$ cat config.mk
export PLATFORM = asap7
export DESIGN_NAME = pulse_gen
export DESIGN_NICKNAME = d
export VERILOG_FILES = /design/src/rtl/pulse_gen_pkg.sv /design/src/rtl/pulse_gen_tick_gen.sv /design/src/rtl/pulse_gen.sv
export SDC_FILE = /design/constraint.sdc
export NUM_CORES = 1
export LEC_CHECK = 0
export ABC_AREA = 1
export CAP_MARGIN = 15
export CORE_MARGIN = 1
export CORE_UTILIZATION = 40
export CORNER = TC
export DETAILED_ROUTE_END_ITERATION = 10
export DONT_BUFFER_PORTS = 1
export PLACE_DENSITY = 0.56
export SYNTH_ARGS = -nofsm -noshare
export SYNTH_HDL_FRONTEND = slang
export SYNTH_HIERARCHICAL = 1
export SYNTH_MINIMUM_KEEP_SIZE = 0
export SYNTH_SLANG_ARGS = --single-unit
export TNS_END_PERCENT = 5
$ cat constraint.sdc
# times in ps, capacitances in fF
create_clock -name CLK -period 420 [get_ports CLK]
set_input_delay 42 -clock CLK [delete_from_list [all_inputs] [get_ports CLK]]
set_output_delay 42 -clock CLK [all_outputs]
set_load 5 [all_outputs]
$ cat src/rtl/pulse_gen_pkg.sv
// ---------------------------------------------------------------------------
// pulse_gen_pkg
// Shared definitions for the pulse generator and its prescaler:
//   TIMING_DEFAULT : default prescaler terminal value (tick every TIMING+1 clks)
//   PERIOD_W       : width of period, shadow and tick counters
//   MIN_PERIOD     : smallest period that yields one high and one low tick
//   state_t        : generator FSM states
//   clamp_period() : raises requested periods below MIN_PERIOD to MIN_PERIOD
// ---------------------------------------------------------------------------
package pulse_gen_pkg;

  localparam logic [4:0] TIMING_DEFAULT = 5'd10;
  localparam int         PERIOD_W       = 16;
  localparam logic [PERIOD_W-1:0] MIN_PERIOD = 16'd2;

  typedef enum logic [1:0] {
    IDLE = 2'd0,
    HIGH = 2'd1,
    LOW  = 2'd2
  } state_t;

  function automatic logic [PERIOD_W-1:0] clamp_period(input logic [PERIOD_W-1:0] p);
    return (p < MIN_PERIOD) ? MIN_PERIOD : p;
  endfunction

endpackage

$ cat src/rtl/pulse_gen_tick_gen.sv
// ---------------------------------------------------------------------------
// tick_gen
// Free-running prescaler: counts 0..TIMING and wraps, asserting tick while the
// count sits at TIMING, i.e. one tick every TIMING+1 clocks.
// Ports:
//   CLK  in  : clock
//   rst  in  : synchronous active-high reset (count returns to 0)
//   tick out : high for one clock every TIMING+1 clocks
// ---------------------------------------------------------------------------
module tick_gen
  import pulse_gen_pkg::*;
#(
  parameter logic [4:0] TIMING = TIMING_DEFAULT
) (
  input  logic CLK,
  input  logic rst,
  output logic tick
);

  logic [4:0] r_count;

  // NOTE: sequential state is updated with non-blocking assignments so every
  // flop samples pre-edge values regardless of process ordering.
  always_ff @(posedge CLK) begin
    if (rst) begin
      r_count <= '0;
    end else if (r_count == TIMING) begin
      r_count <= '0;
    end else begin
      r_count <= r_count + 5'd1;
    end
  end

  assign tick = (r_count == TIMING);

endmodule

$ cat src/rtl/pulse_gen.sv
// ---------------------------------------------------------------------------
// pulse_gen
// Tick-based pulse train generator. Each period starts with a rising edge and
// a one-clock cycle_done strobe; the pulse is high for floor(P/2) ticks and low
// for the remaining ticks. New periods are latched from a shadow register at
// the start of each period, so loads never disturb a period in progress.
// Dropping enable lets the current period finish before going idle.
// Ports:
//   CLK           in   : clock
//   rst           in   : synchronous active-high reset
//   enable        in   : run the pulse train
//   period_in     in   : requested period in ticks
//   period_load   in   : strobe, captures max(period_in, 2) into the shadow
//   pulse         out  : registered pulse train
//   cycle_done    out  : one-clock strobe coincident with each rising edge
//   period_active out  : period currently being generated
// ---------------------------------------------------------------------------
module pulse_gen
  import pulse_gen_pkg::*;
#(
  parameter logic [4:0]          TIMING     = TIMING_DEFAULT,
  parameter logic [PERIOD_W-1:0] PERIOD_RST = 16'd100
) (
  input  logic                CLK,
  input  logic                rst,
  input  logic                enable,
  input  logic [PERIOD_W-1:0] period_in,
  input  logic                period_load,
  output logic                pulse,
  output logic                cycle_done,
  output logic [PERIOD_W-1:0] period_active
);

  logic                w_tick;
  logic [PERIOD_W-1:0] w_high_len;

  state_t              r_state,      w_state_nxt;
  logic [PERIOD_W-1:0] r_period,     w_period_nxt;
  logic [PERIOD_W-1:0] r_tick_cnt,   w_tick_cnt_nxt;
  logic                r_pulse,      w_pulse_nxt;
  logic                r_cycle_done, w_cycle_done_nxt;
  logic [PERIOD_W-1:0] r_shadow;

  tick_gen #(.TIMING(TIMING)) u_tick_gen (
    .CLK  (CLK),
    .rst  (rst),
    .tick (w_tick)
  );

  assign w_high_len = r_period >> 1;

  // A load on the same clock as a period start lands in the shadow while
  // r_period takes the old shadow value, so it only affects the next period.
  always_ff @(posedge CLK) begin
    if (rst) begin
      r_shadow <= PERIOD_RST;
    end else if (period_load) begin
      r_shadow <= clamp_period(period_in);
    end
  end

  always_ff @(posedge CLK) begin
    if (rst) begin
      r_state      <= IDLE;
      r_period     <= PERIOD_RST;
      r_tick_cnt   <= '0;
      r_pulse      <= 1'b0;
      r_cycle_done <= 1'b0;
    end else begin
      r_state      <= w_state_nxt;
      r_period     <= w_period_nxt;
      r_tick_cnt   <= w_tick_cnt_nxt;
      r_pulse      <= w_pulse_nxt;
      r_cycle_done <= w_cycle_done_nxt;
    end
  end

  // NOTE: every output of this block is given a default first, so no path
  // leaves a signal unassigned and no latch is inferred.
  always_comb begin
    w_state_nxt      = r_state;
    w_period_nxt     = r_period;
    w_tick_cnt_nxt   = r_tick_cnt;
    w_pulse_nxt      = r_pulse;
    w_cycle_done_nxt = 1'b0;

    if (w_tick) begin
      unique case (r_state)
        IDLE: begin
          if (enable) begin
            w_state_nxt      = HIGH;
            w_period_nxt     = r_shadow;
            w_tick_cnt_nxt   = 16'd1;
            w_pulse_nxt      = 1'b1;
            w_cycle_done_nxt = 1'b1;
          end
        end
        HIGH: begin
          // tick_cnt keeps running into LOW so it reaches period_active
          // exactly at the end of the period.
          w_tick_cnt_nxt = r_tick_cnt + 16'd1;
          if (r_tick_cnt == w_high_len) begin
            w_state_nxt = LOW;
            w_pulse_nxt = 1'b0;
          end
        end
        LOW: begin
          if (r_tick_cnt == r_period) begin
            if (enable) begin
              w_state_nxt      = HIGH;
              w_period_nxt     = r_shadow;
              w_tick_cnt_nxt   = 16'd1;
              w_pulse_nxt      = 1'b1;
              w_cycle_done_nxt = 1'b1;
            end else begin
              w_state_nxt    = IDLE;
              w_tick_cnt_nxt = '0;
            end
          end else begin
            w_tick_cnt_nxt = r_tick_cnt + 16'd1;
          end
        end
        default: begin
          w_state_nxt    = IDLE;
          w_tick_cnt_nxt = '0;
          w_pulse_nxt    = 1'b0;
        end
      endcase
    end
  end

  assign pulse         = r_pulse;
  assign cycle_done    = r_cycle_done;
  assign period_active = r_period;

endmodule

==> results.cfg, run 1 <==
[clock_network]
ctsHoldBuffers = 25
cts-root-buf = BUFx4
cts_inserted_buffers = 9
cts_buffer_depth = 2
htreeDepth = 3
clock_latency_ps = 62
postCtsSetupBuffers = 0
postCtsResizedCells = 0
cts_tree = done
clk_pin_slew_worst_paths_ps = 20
numClockSinks = 57

[drt]
drt_pass1_iterations = 3
wl_m4_um = 51
vias_per_cell = 5.986
drcViolationCount = 0
antenna_left = 0
avgRoutedWirePerCell_um = 1.696
wl_m2_um = 378
topRoutingLayerUsed = M5
vias = 3095
drtIter0Drc = 46
wl_um = 877
wl_m3_um = 414

[pwr]
finalPower_uw = 366.7
power_density_mw_per_mm2 = 6356
p_sw_uw = 78.39
intPower_uw = 288.2
sequentialPowerShare = 0.457
p_comb_frac = 0.062
clockPowerShare = 0.480
p_leak_uw = 0.05287
swShare = 0.2138
peakVddDrop_mv = 3.081

[logic_synthesis]
synthesis.nets = 431
synth_seq_area_share = 0.3149
synth_area_per_cell_um2 = 0.1284
yosys.area.top_type = DFFHQNx1
netlist.area_leader.share = 0.3149
synth_cell_types = 29
yosysWarnings = 33
synth-seq-cells = 57
synth_area_leaders = DFFHQNx1 (31%), NOR2x1 (13%), XOR2x2 (8.2%)
synth_area_um2 = 52.78
synth_cells = 411

[timing]
fin_ws_ps = 74.18
fin_skew_ps = 4.085
slew_viol_final = 0
fmax_ghz = 2.892
hold-worst-slack_ps = 8.249
tns_ps = 0
timing.final.crit_share = 0.8234
min_period_ps = 345.8
setup_viol = 0
slew-limit-headroom = 0.3732
hold_viol = 0
max_slew.worst_pin.slew_ps = 200.6
rsz0062_at_grt = false

[worst_setup_path]
r2r_slack_ps = 74
critPathKind = reg -> reg
crit_arrival_ps = 396
reg2reg_from = r_tick_cnt[8]
cp_slowest_stage_delay_ps = 79
reg2reg_to = period_active[14]
critPathCaptureType = register
cp_slowest_cell = DFFHQNx1
worstPathRequired_ps = 470
path_max_fanout = 34
worstPathCellList = XOR2x2 > NOR2x1 > NAND2x1 > NOR2x1 > AOI21x1 > NOR2x2 > AO21x1 > NOR2x1
critPathMostFrequentCell = NOR2x1
start_kind = register
ff2ff_path_depth = 8

[floorplanning]
die_w_um = 13.49
die_area_um2 = 181.9
ioPinCount = 38
rows = 42
core_um2 = 129.8
initial_core_util = 0.4066
die_h_um = 13.49

[grt]
grt_max_degree = 35
grt_overflow = 0
grt_pass1_vias = 2955
grt_pass1_wl_mm = 1.411
track_usage = 0.06276

[final_layout]
syn_to_final_growth_pct = 9.309
antenna_cells = 0
fillers = 649
fin_nets = 448
utilization = 0.4444
drive_above_1_share = 0.2771

[worst_hold_path]
min-delay-start = period_in[1]
whs_endpoint = r_shadow[1]
min_path_cells = 3
hold_path.class = in -> reg

[placed_design]
dp_hpwl_um = 660.4
pre_cts_ws_ps = 73.11
port_buffers = 0
gp_congestion = 0.5612

[outcome]
outcome = completed

[flow_run]
max_cap_violations = 0
## power by group through the flow
stage               Clock (µW)  Combinational, µW  Sequential [µW]
floorplan                    0               19.0              173
global placement             0               16.6              174
detailed placement           0               16.7              174
global route               184               24.1              168
finish                     176               22.8              168
CTS                        178               22.7              168
## registers in the layout, indices dropped and copies added (netlist names)
signal and cells:
r_state 2, period_active 16, u_tick_gen/r_count 5, r_tick_cnt 16, pulse 1, cycle_done 1, r_shadow 16
## cell type report
cell class	instances	area, µm²	area share
repair buffers	31	2.333	0.04043
clock buffers	15	2.391	0.04145
flip-flops and latches	57	16.62	0.2881
clock inverters	1	0.07290	0.001264
inverters	49	2.172	0.03765
multi-input cells	280	31.65	0.5486
well taps	84	2.449	0.04246
## worst max-delay path, delay by kind of cell, from the launching register on
| family | cells | cell delay [ps] |
|---|---|---|
| flip-flops | 1 | 79 |
| AO/OA/AOI/OAI | 2 | 77 |
| XOR/XNOR | 1 | 45 |
| AND/OR/NAND/NOR | 5 | 124 |
## layout by cell type (no fill, tap or decap)
master / n
BUFx24: 2
INVx2: 2
XNOR2x2: 20
NAND3x2: 1
BUFx3: 5
XOR2x2: 27
AND2x2: 8
AND3x1: 1
BUFx2: 27
DFFHQNx1: 57
OR3x1: 3
NAND3x1: 4
INVx1: 47
OA21x2: 3
AO21x1: 16
BUFx4f: 1
OAI21x1: 15
NOR2x1: 77
OAI22x1: 1
AOI21x1: 15
OR4x1: 8
AND4x1: 1
BUFx4: 9
OA211x2: 11
XOR2x1: 9
NOR2x2: 1
AOI211x1: 8
INVx3: 1
NAND2x1: 48
NOR3x1: 2
BUFx10: 2
AOI221x1: 1
## synth_stat cells
library cell,instances
BUFx6f,4
OAI22x1,1
AND3x1,1
AND2x2,8
OAI21x1,15
NOR2x1,77
OR4x1,8
BUFx2,8
INVx2,2
AOI221x1,1
XOR2x2,27
OA211x2,11
NAND3x2,1
NAND2x1,48
NOR3x1,2
OA21x2,3
AOI211x1,8
XOR2x1,9
AND4x1,1
NOR2x2,1
OR3x1,3
AOI21x1,15
DFFHQNx1,57
INVx1,47
BUFx4f,1
NAND3x1,4
XNOR2x2,20
AO21x1,16
BUFx3,12
## logic make-up (layout without fill, tap and decap cells)
group                     Yosys count  in the layout  share of synthesized area
buffers and inverters              74             96                    0.08536
xor gates and xnor gates           56             56                     0.1727
AOI/OAI and AO/OA                  70             70                     0.1561
and+or+nand+nor                   154            154                     0.2710
DFF                                57             57                     0.3149
## metal layers
metal,up-vias,track usage
M1,1300,-
M2,1655,0.1393
M3,110,0.1194
M4,30,0.02429
M5,0,0.02516
M6,0,0
M7,-,0
## worst max-delay path by stage
stage,startpoint,to,cells after the start
after detailed placement,r_tick_cnt[8],period_active[1],8
after global routing,r_tick_cnt[11],period_active[15],8
after global placement,r_tick_cnt[8],period_active[14],8
after CTS,r_tick_cnt[8],period_active[1],8
after floorplan,u_tick_gen/r_count[1],r_tick_cnt[14],10
final,r_tick_cnt[8],period_active[14],8
## per-stage QoR
step                      area (µm²)  cells
after global placement         53.33    475
after global routing           57.69    517
after floorplan                52.78    411
after CTS                      57.62    516
final                          57.69    517
after detailed placement       53.33    475
No activity file was read; power rests on OpenSTA's default activity.
==> run 2, diff against run 1 <==
- clock period: 420 -> 350 ps (I/O delays scaled with it)
==> run 2 against run 1 <==
  * Wire length rose by 3.4%
  * Critical path depth grew 2
  * First-iteration DRC count decreased by 15%
  * Sequential share of layout area down 1.1 points
  * Die area stayed put
  * Critical endpoint is now r_tick_cnt[3]
==> results.cfg, run 2 (synthesis gave the netlist of run 1 again) <==
[pwr]
swShare = 0.2172
clockPowerShare = 0.473
p_sw_uw = 95.34
p_leak_uw = 0.05727
peakVddDrop_mv = 2.330
finalPower_uw = 439.0
power_density_mw_per_mm2 = 7307
sequentialPowerShare = 0.458
p_comb_frac = 0.070
intPower_uw = 343.6

[worst_setup_path]
worstPathRequired_ps = 398
r2r_slack_ps = 38
start_kind = register
ff2ff_path_depth = 10
cp_slowest_stage_delay_ps = 73
critPathCaptureType = register
critPathKind = reg -> reg
reg2reg_from = u_tick_gen/r_count[1]
critPathMostFrequentCell = INVx1
path_max_fanout = 7
cp_slowest_cell = DFFHQNx1
reg2reg_to = r_tick_cnt[3]
crit_arrival_ps = 360
worstPathCellList = INVx2 > NAND3x2 > NOR2x1 > INVx1 > AO21x1 > INVx1 > NAND2x1 > OAI21x1 > BUFx3 > AOI211x1

[final_layout]
utilization = 0.4628
fillers = 632
syn_to_final_growth_pct = 13.84
drive_above_1_share = 0.3225
antenna_cells = 0
fin_nets = 477
final_cell_mix = NOR2x1 (77), DFFHQNx1 (57), NAND2x1 (48), INVx1 (47), BUFx2 (37)
mostFrequentLayoutCell = NOR2x1
instances_no_fill = 546

[placed_design]
gp_congestion = 0.5442
port_buffers = 0
dp_hpwl_um = 702.1
place_inst = 493

[timing]
fmax_ghz = 3.203
min_period_ps = 312.2
tns_ps = 0
setup_viol = 0
timing.final.crit_share = 0.8920
max_slew.worst_pin.slew_ps = 204.7
slew_viol_final = 0
slew-limit-headroom = 0.3605
fin_skew_ps = 3.884
hold_viol = 0
rsz0062_at_grt = false

[flow_run]
max_cap_violations = 0

[floorplanning]
die_h_um = 13.49
die_w_um = 13.49
die_area_um2 = 181.9
core_um2 = 129.8
initial_core_util = 0.4066
ioPinCount = 38
rows = 42

[clock_network]
numClockSinks = 57
postCtsResizedCells = 0
postCtsSetupBuffers = 0
cts_buffer_depth = 2
ctsHoldBuffers = 27
htreeDepth = 3
cts_tree = done
cts-root-buf = BUFx4
cts_inserted_buffers = 9
clock_latency_ps = 62
clk_pin_slew_worst_paths_ps = 21

[grt]
grt_overflow = 0
grt_pass1_wl_mm = 1.450
track_usage = 0.06403
grt_pass1_vias = 3118
grt_max_degree = 26

[worst_hold_path]
min_path_cells = 3
hold_path.class = in -> reg
whs_endpoint = r_shadow[1]
min-delay-start = period_in[13]

[drt]
vias_per_cell = 5.822
wl_um = 907
drcViolationCount = 0
vias = 3179
avgRoutedWirePerCell_um = 1.661
drt_pass1_iterations = 3
antenna_left = 0
drtIter0Drc = 39

[outcome]
outcome = completed
-- run 2: cell count changes in the layout (fill, tap and decap cells not counted), sizes merged --
cell and delta:
BUF +29
-- run 2: how the worst max path moves through the flow --
stage               cells after the start                end                   from
floorplan                              10     r_tick_cnt[14]  u_tick_gen/r_count[1]
global placement                        9  period_active[12]          r_tick_cnt[1]
detailed placement                     10      r_tick_cnt[5]  u_tick_gen/r_count[1]
CTS                                    10      r_tick_cnt[2]  u_tick_gen/r_count[1]
global route                           10      r_tick_cnt[5]  u_tick_gen/r_count[1]
finish                                 10      r_tick_cnt[3]  u_tick_gen/r_count[1]
-- run 2: power by group through the flow --
stage          clock network, µW  registers (µW)  logic, µW
2_1_floorplan                  0             208       22.7
3_3_place_gp                   0             209       21.0
3_5_place_dp                   0             209       21.0
4_1_cts                      209             201       28.7
5_1_grt                      216             201       32.2
6_report                     207             201       30.5
-- run 2: layout make-up --
class                   count  area (µm²)  share of cell area
multi-input cells         280       31.65              0.5268
flip-flops and latches     57       16.62              0.2766
repair buffers             60       4.768             0.07935
well taps                  84       2.449             0.04077
clock buffers              15       2.347             0.03907
inverters                  49       2.172             0.03616
clock inverters             1     0.07290            0.001213
-- run 2: per-stage QoR --
stage / worst slack (ps) / hold WS [ps] / area [µm²]
after CTS: 35.08 / 0.9247 / 59.36
after floorplan: 26.14 / 42.87 / 52.78
after global placement: 36.82 / 32.40 / 54.97
after detailed placement: 35.30 / 32.58 / 54.97
after global routing: 21.11 / 0.3502 / 60.08
final: 37.80 / 4.047 / 60.08
-- run 2: worst max-delay path, delay by kind of cell (launching register included) --
kind | cells | cell delay (ps)
simple gates | 3 | 57
buf+inv | 4 | 94
compound gates | 3 | 71
flops | 1 | 73
-- run 2: per-layer routing --
layer	global-route usage	routed length [µm]
M2	0.1434	388
M3	0.1218	422
M4	0.02716	60
M5	0.02193	36
M6	0	0
M7	0	0
==> run 3, diff against run 2 <==
- ABC_AREA: 1 -> not set
- PLACE_DENSITY: 0.56 -> not set
==> run 3 against run 2 <==
  * Power is 6.5% lower
  * Clock-buffer cell count is the same
  * Synthesized area decreased by 17%
  * Critical path type unchanged
==> results.cfg, run 3 <==
[timing]
max_slew.worst_pin.slew_ps = 127.2
rsz0062_at_grt = true
slew_viol_final = 0
fin_skew_ps = 5.912
fmax_ghz = 2.923
hold_viol = 0
slew-limit-headroom = 0.6025
timing.final.crit_share = 0.9775
min_period_ps = 342.1
setup_viol = 0
fin_ws_ps = 7.859

[clock_network]
htreeDepth = 3
numClockSinks = 57
cts_tree = done
postCtsSetupBuffers = 0
clk_pin_slew_worst_paths_ps = 32
cts_buffer_depth = 2
clock_latency_ps = 62
cts-root-buf = BUFx2
postCtsResizedCells = 0
cts_inserted_buffers = 9

[final_layout]
utilization = 0.4684
mostFrequentLayoutCell = DFFHQNx1
fin_nets = 380
antenna_cells = 0
fillers = 521
syn_to_final_growth_pct = 14.23
final_cell_mix = DFFHQNx1 (57), BUFx2 (42), INVx1 (39), XNOR2x2 (26), AND3x1 (25)
drive_above_1_share = 0.3918

[drt]
antenna_left = 0
drt_pass1_iterations = 4
drtIter0Drc = 64
drcViolationCount = 0
vias = 2901
vias_per_cell = 6.578
avgRoutedWirePerCell_um = 1.857
wl_um = 819

[logic_synthesis]
synth.most_common_cell = DFFHQNx1
synth_area_per_cell_um2 = 0.1379
synth-seq-cells = 57
synth_seq_area_share = 0.3791
synth_area_leaders = DFFHQNx1 (38%), XNOR2x2 (9.5%), AND3x1 (5.0%)
synth_cells = 318
yosysWarnings = 33
synthTopCellsByCount = DFFHQNx1 (57), INVx1 (39), XNOR2x2 (26), AND3x1 (25), NAND2x1 (22)
yosys.area.top_type = DFFHQNx1
synthesis.nets = 338
synthFlopType = DFFHQNx1
netlist.area_leader.share = 0.3791
synth_area_um2 = 43.84
synth_cell_types = 40
synthArstFlopShare = 0

[worst_setup_path]
start_kind = register
path_max_fanout = 6
worstPathRequired_ps = 400
cp-startpoint = u_tick_gen/r_count[2]
crit_arrival_ps = 392
crit_end = r_tick_cnt[10]
ff2ff_path_depth = 9
reg2reg_from = u_tick_gen/r_count[2]
critPathKind = reg -> reg
critPathCaptureType = register
reg2reg_to = r_tick_cnt[10]
r2r_slack_ps = 8

[pwr]
p_comb_frac = 0.057
sequentialPowerShare = 0.484
intPower_uw = 323.0
power_density_mw_per_mm2 = 8193
swShare = 0.2126
peakVddDrop_mv = 3.461
clockPowerShare = 0.459
p_sw_uw = 87.23
finalPower_uw = 410.3
p_leak_uw = 0.04849

[floorplanning]
core_um2 = 106.9
die_w_um = 12.47
initial_core_util = 0.4100
die_area_um2 = 155.5
die_h_um = 12.47
ioPinCount = 38
rows = 38

[outcome]
outcome = completed

[flow_run]
max_cap_violations = 0

[grt]
track_usage = 0.06737
grt_overflow = 0
grt_pass1_wl_mm = 1.299
grt_max_degree = 20
grt_pass1_vias = 2652

[placed_design]
pre_cts_ws_ps = 9.037
gp_congestion = 0.5616
port_buffers = 0
dp_hpwl_um = 621.7

[worst_hold_path]
hold_path.class = in -> reg
==> run 3: changes by cell type in the layout (fill, tap and decap cells not counted), moves of 8 or more <==
cell     before  now
XOR2x2       27    2
AOI21x1      15    3
OR3x1         3   11
AND3x1        1   25
BUFx4         9    0
XOR2x1        9    0
NOR2x1       77    3
NAND2x1      48   22
OAI21x1      15    6
INVx1        47   39
==> run 3: worst min-delay path by stage <==
stage,cells past startpoint,slack [ps],to,startpoint
6_report,4,6,r_shadow[1],period_in[1]
5_1_grt,4,0.7,r_shadow[1],period_in[1]
4_1_cts,3,0.06,r_shadow[0],period_load
3_5_place_dp,1,33,r_state[0],rst
3_3_place_gp,1,34,r_state[0],rst
2_1_floorplan,2,52,u_tick_gen/r_count[2],rst
==> run 3: layout make-up <==
| type | instances | area (µm²) | share of cell area |
|---|---|---|---|
| timing repair buffer | 51 | 3.995 | 0.07977 |
| tap | 76 | 2.216 | 0.04425 |
| sequential | 57 | 16.62 | 0.3319 |
| clock buffer | 15 | 2.129 | 0.04250 |
| clock inverter | 1 | 0.07290 | 0.001456 |
| multi-input combinational | 200 | 23.23 | 0.4638 |
| inverter | 41 | 1.823 | 0.03639 |
==> run 3: logic make-up after synthesis <==
family | share of synthesized area
flops | 0.3791
buf+inv | 0.09112
xor+xnor | 0.1104
compound gates | 0.1879
simple gates | 0.2315
==> run 3: through the flow <==
stage / hold WS [ps] / area [µm²] / std cells / setup TNS (ps)
final: 5.683 / 50.08 / 441 / 0
after global routing: 0.7467 / 50.08 / 441 / -6.489
after CTS: 0.05920 / 49.94 / 439 / 0
after detailed placement: 32.72 / 45.55 / 393 / 0
after global placement: 33.78 / 45.55 / 393 / 0
after floorplan: 52.33 / 43.84 / 318 / -10.29
==> run 3: layer usage <==
metal	wire length, µm	global-route usage	vias up
M1	-	-	1176
M2	338	0.1530	1550
M3	372	0.1267	150
M4	82	0.02958	25
M5	27	0.02193	0
M6	0	0	0
M7	0	0	-
==> run 3: power groups by stage <==
stage,Combinational [µW],Clock (µW),Sequential [µW]
2_1_floorplan,15.4,0,207
3_3_place_gp,15.2,0,207
3_5_place_dp,15.3,0,207
4_1_cts,23.0,191,199
5_1_grt,24.7,196,199
6_report,23.4,188,199
==> run 3: repair_timing <==
item | CTS | global route
endpoints found under the hold margin | 36 | 1
hold buffers | 30 | 2
setup endpoints to repair | 0 | 6
==> run 3: critical path, stage by stage, from the launching register on <==
cell      delay (ps)
DFFHQNx1          65
INVx2             17
OR4x1             43
NOR2x1            20
OAI21x1           19
OR5x1             66
BUFx3             33
OR3x1             32
NAND2x1           11
AND3x1            24
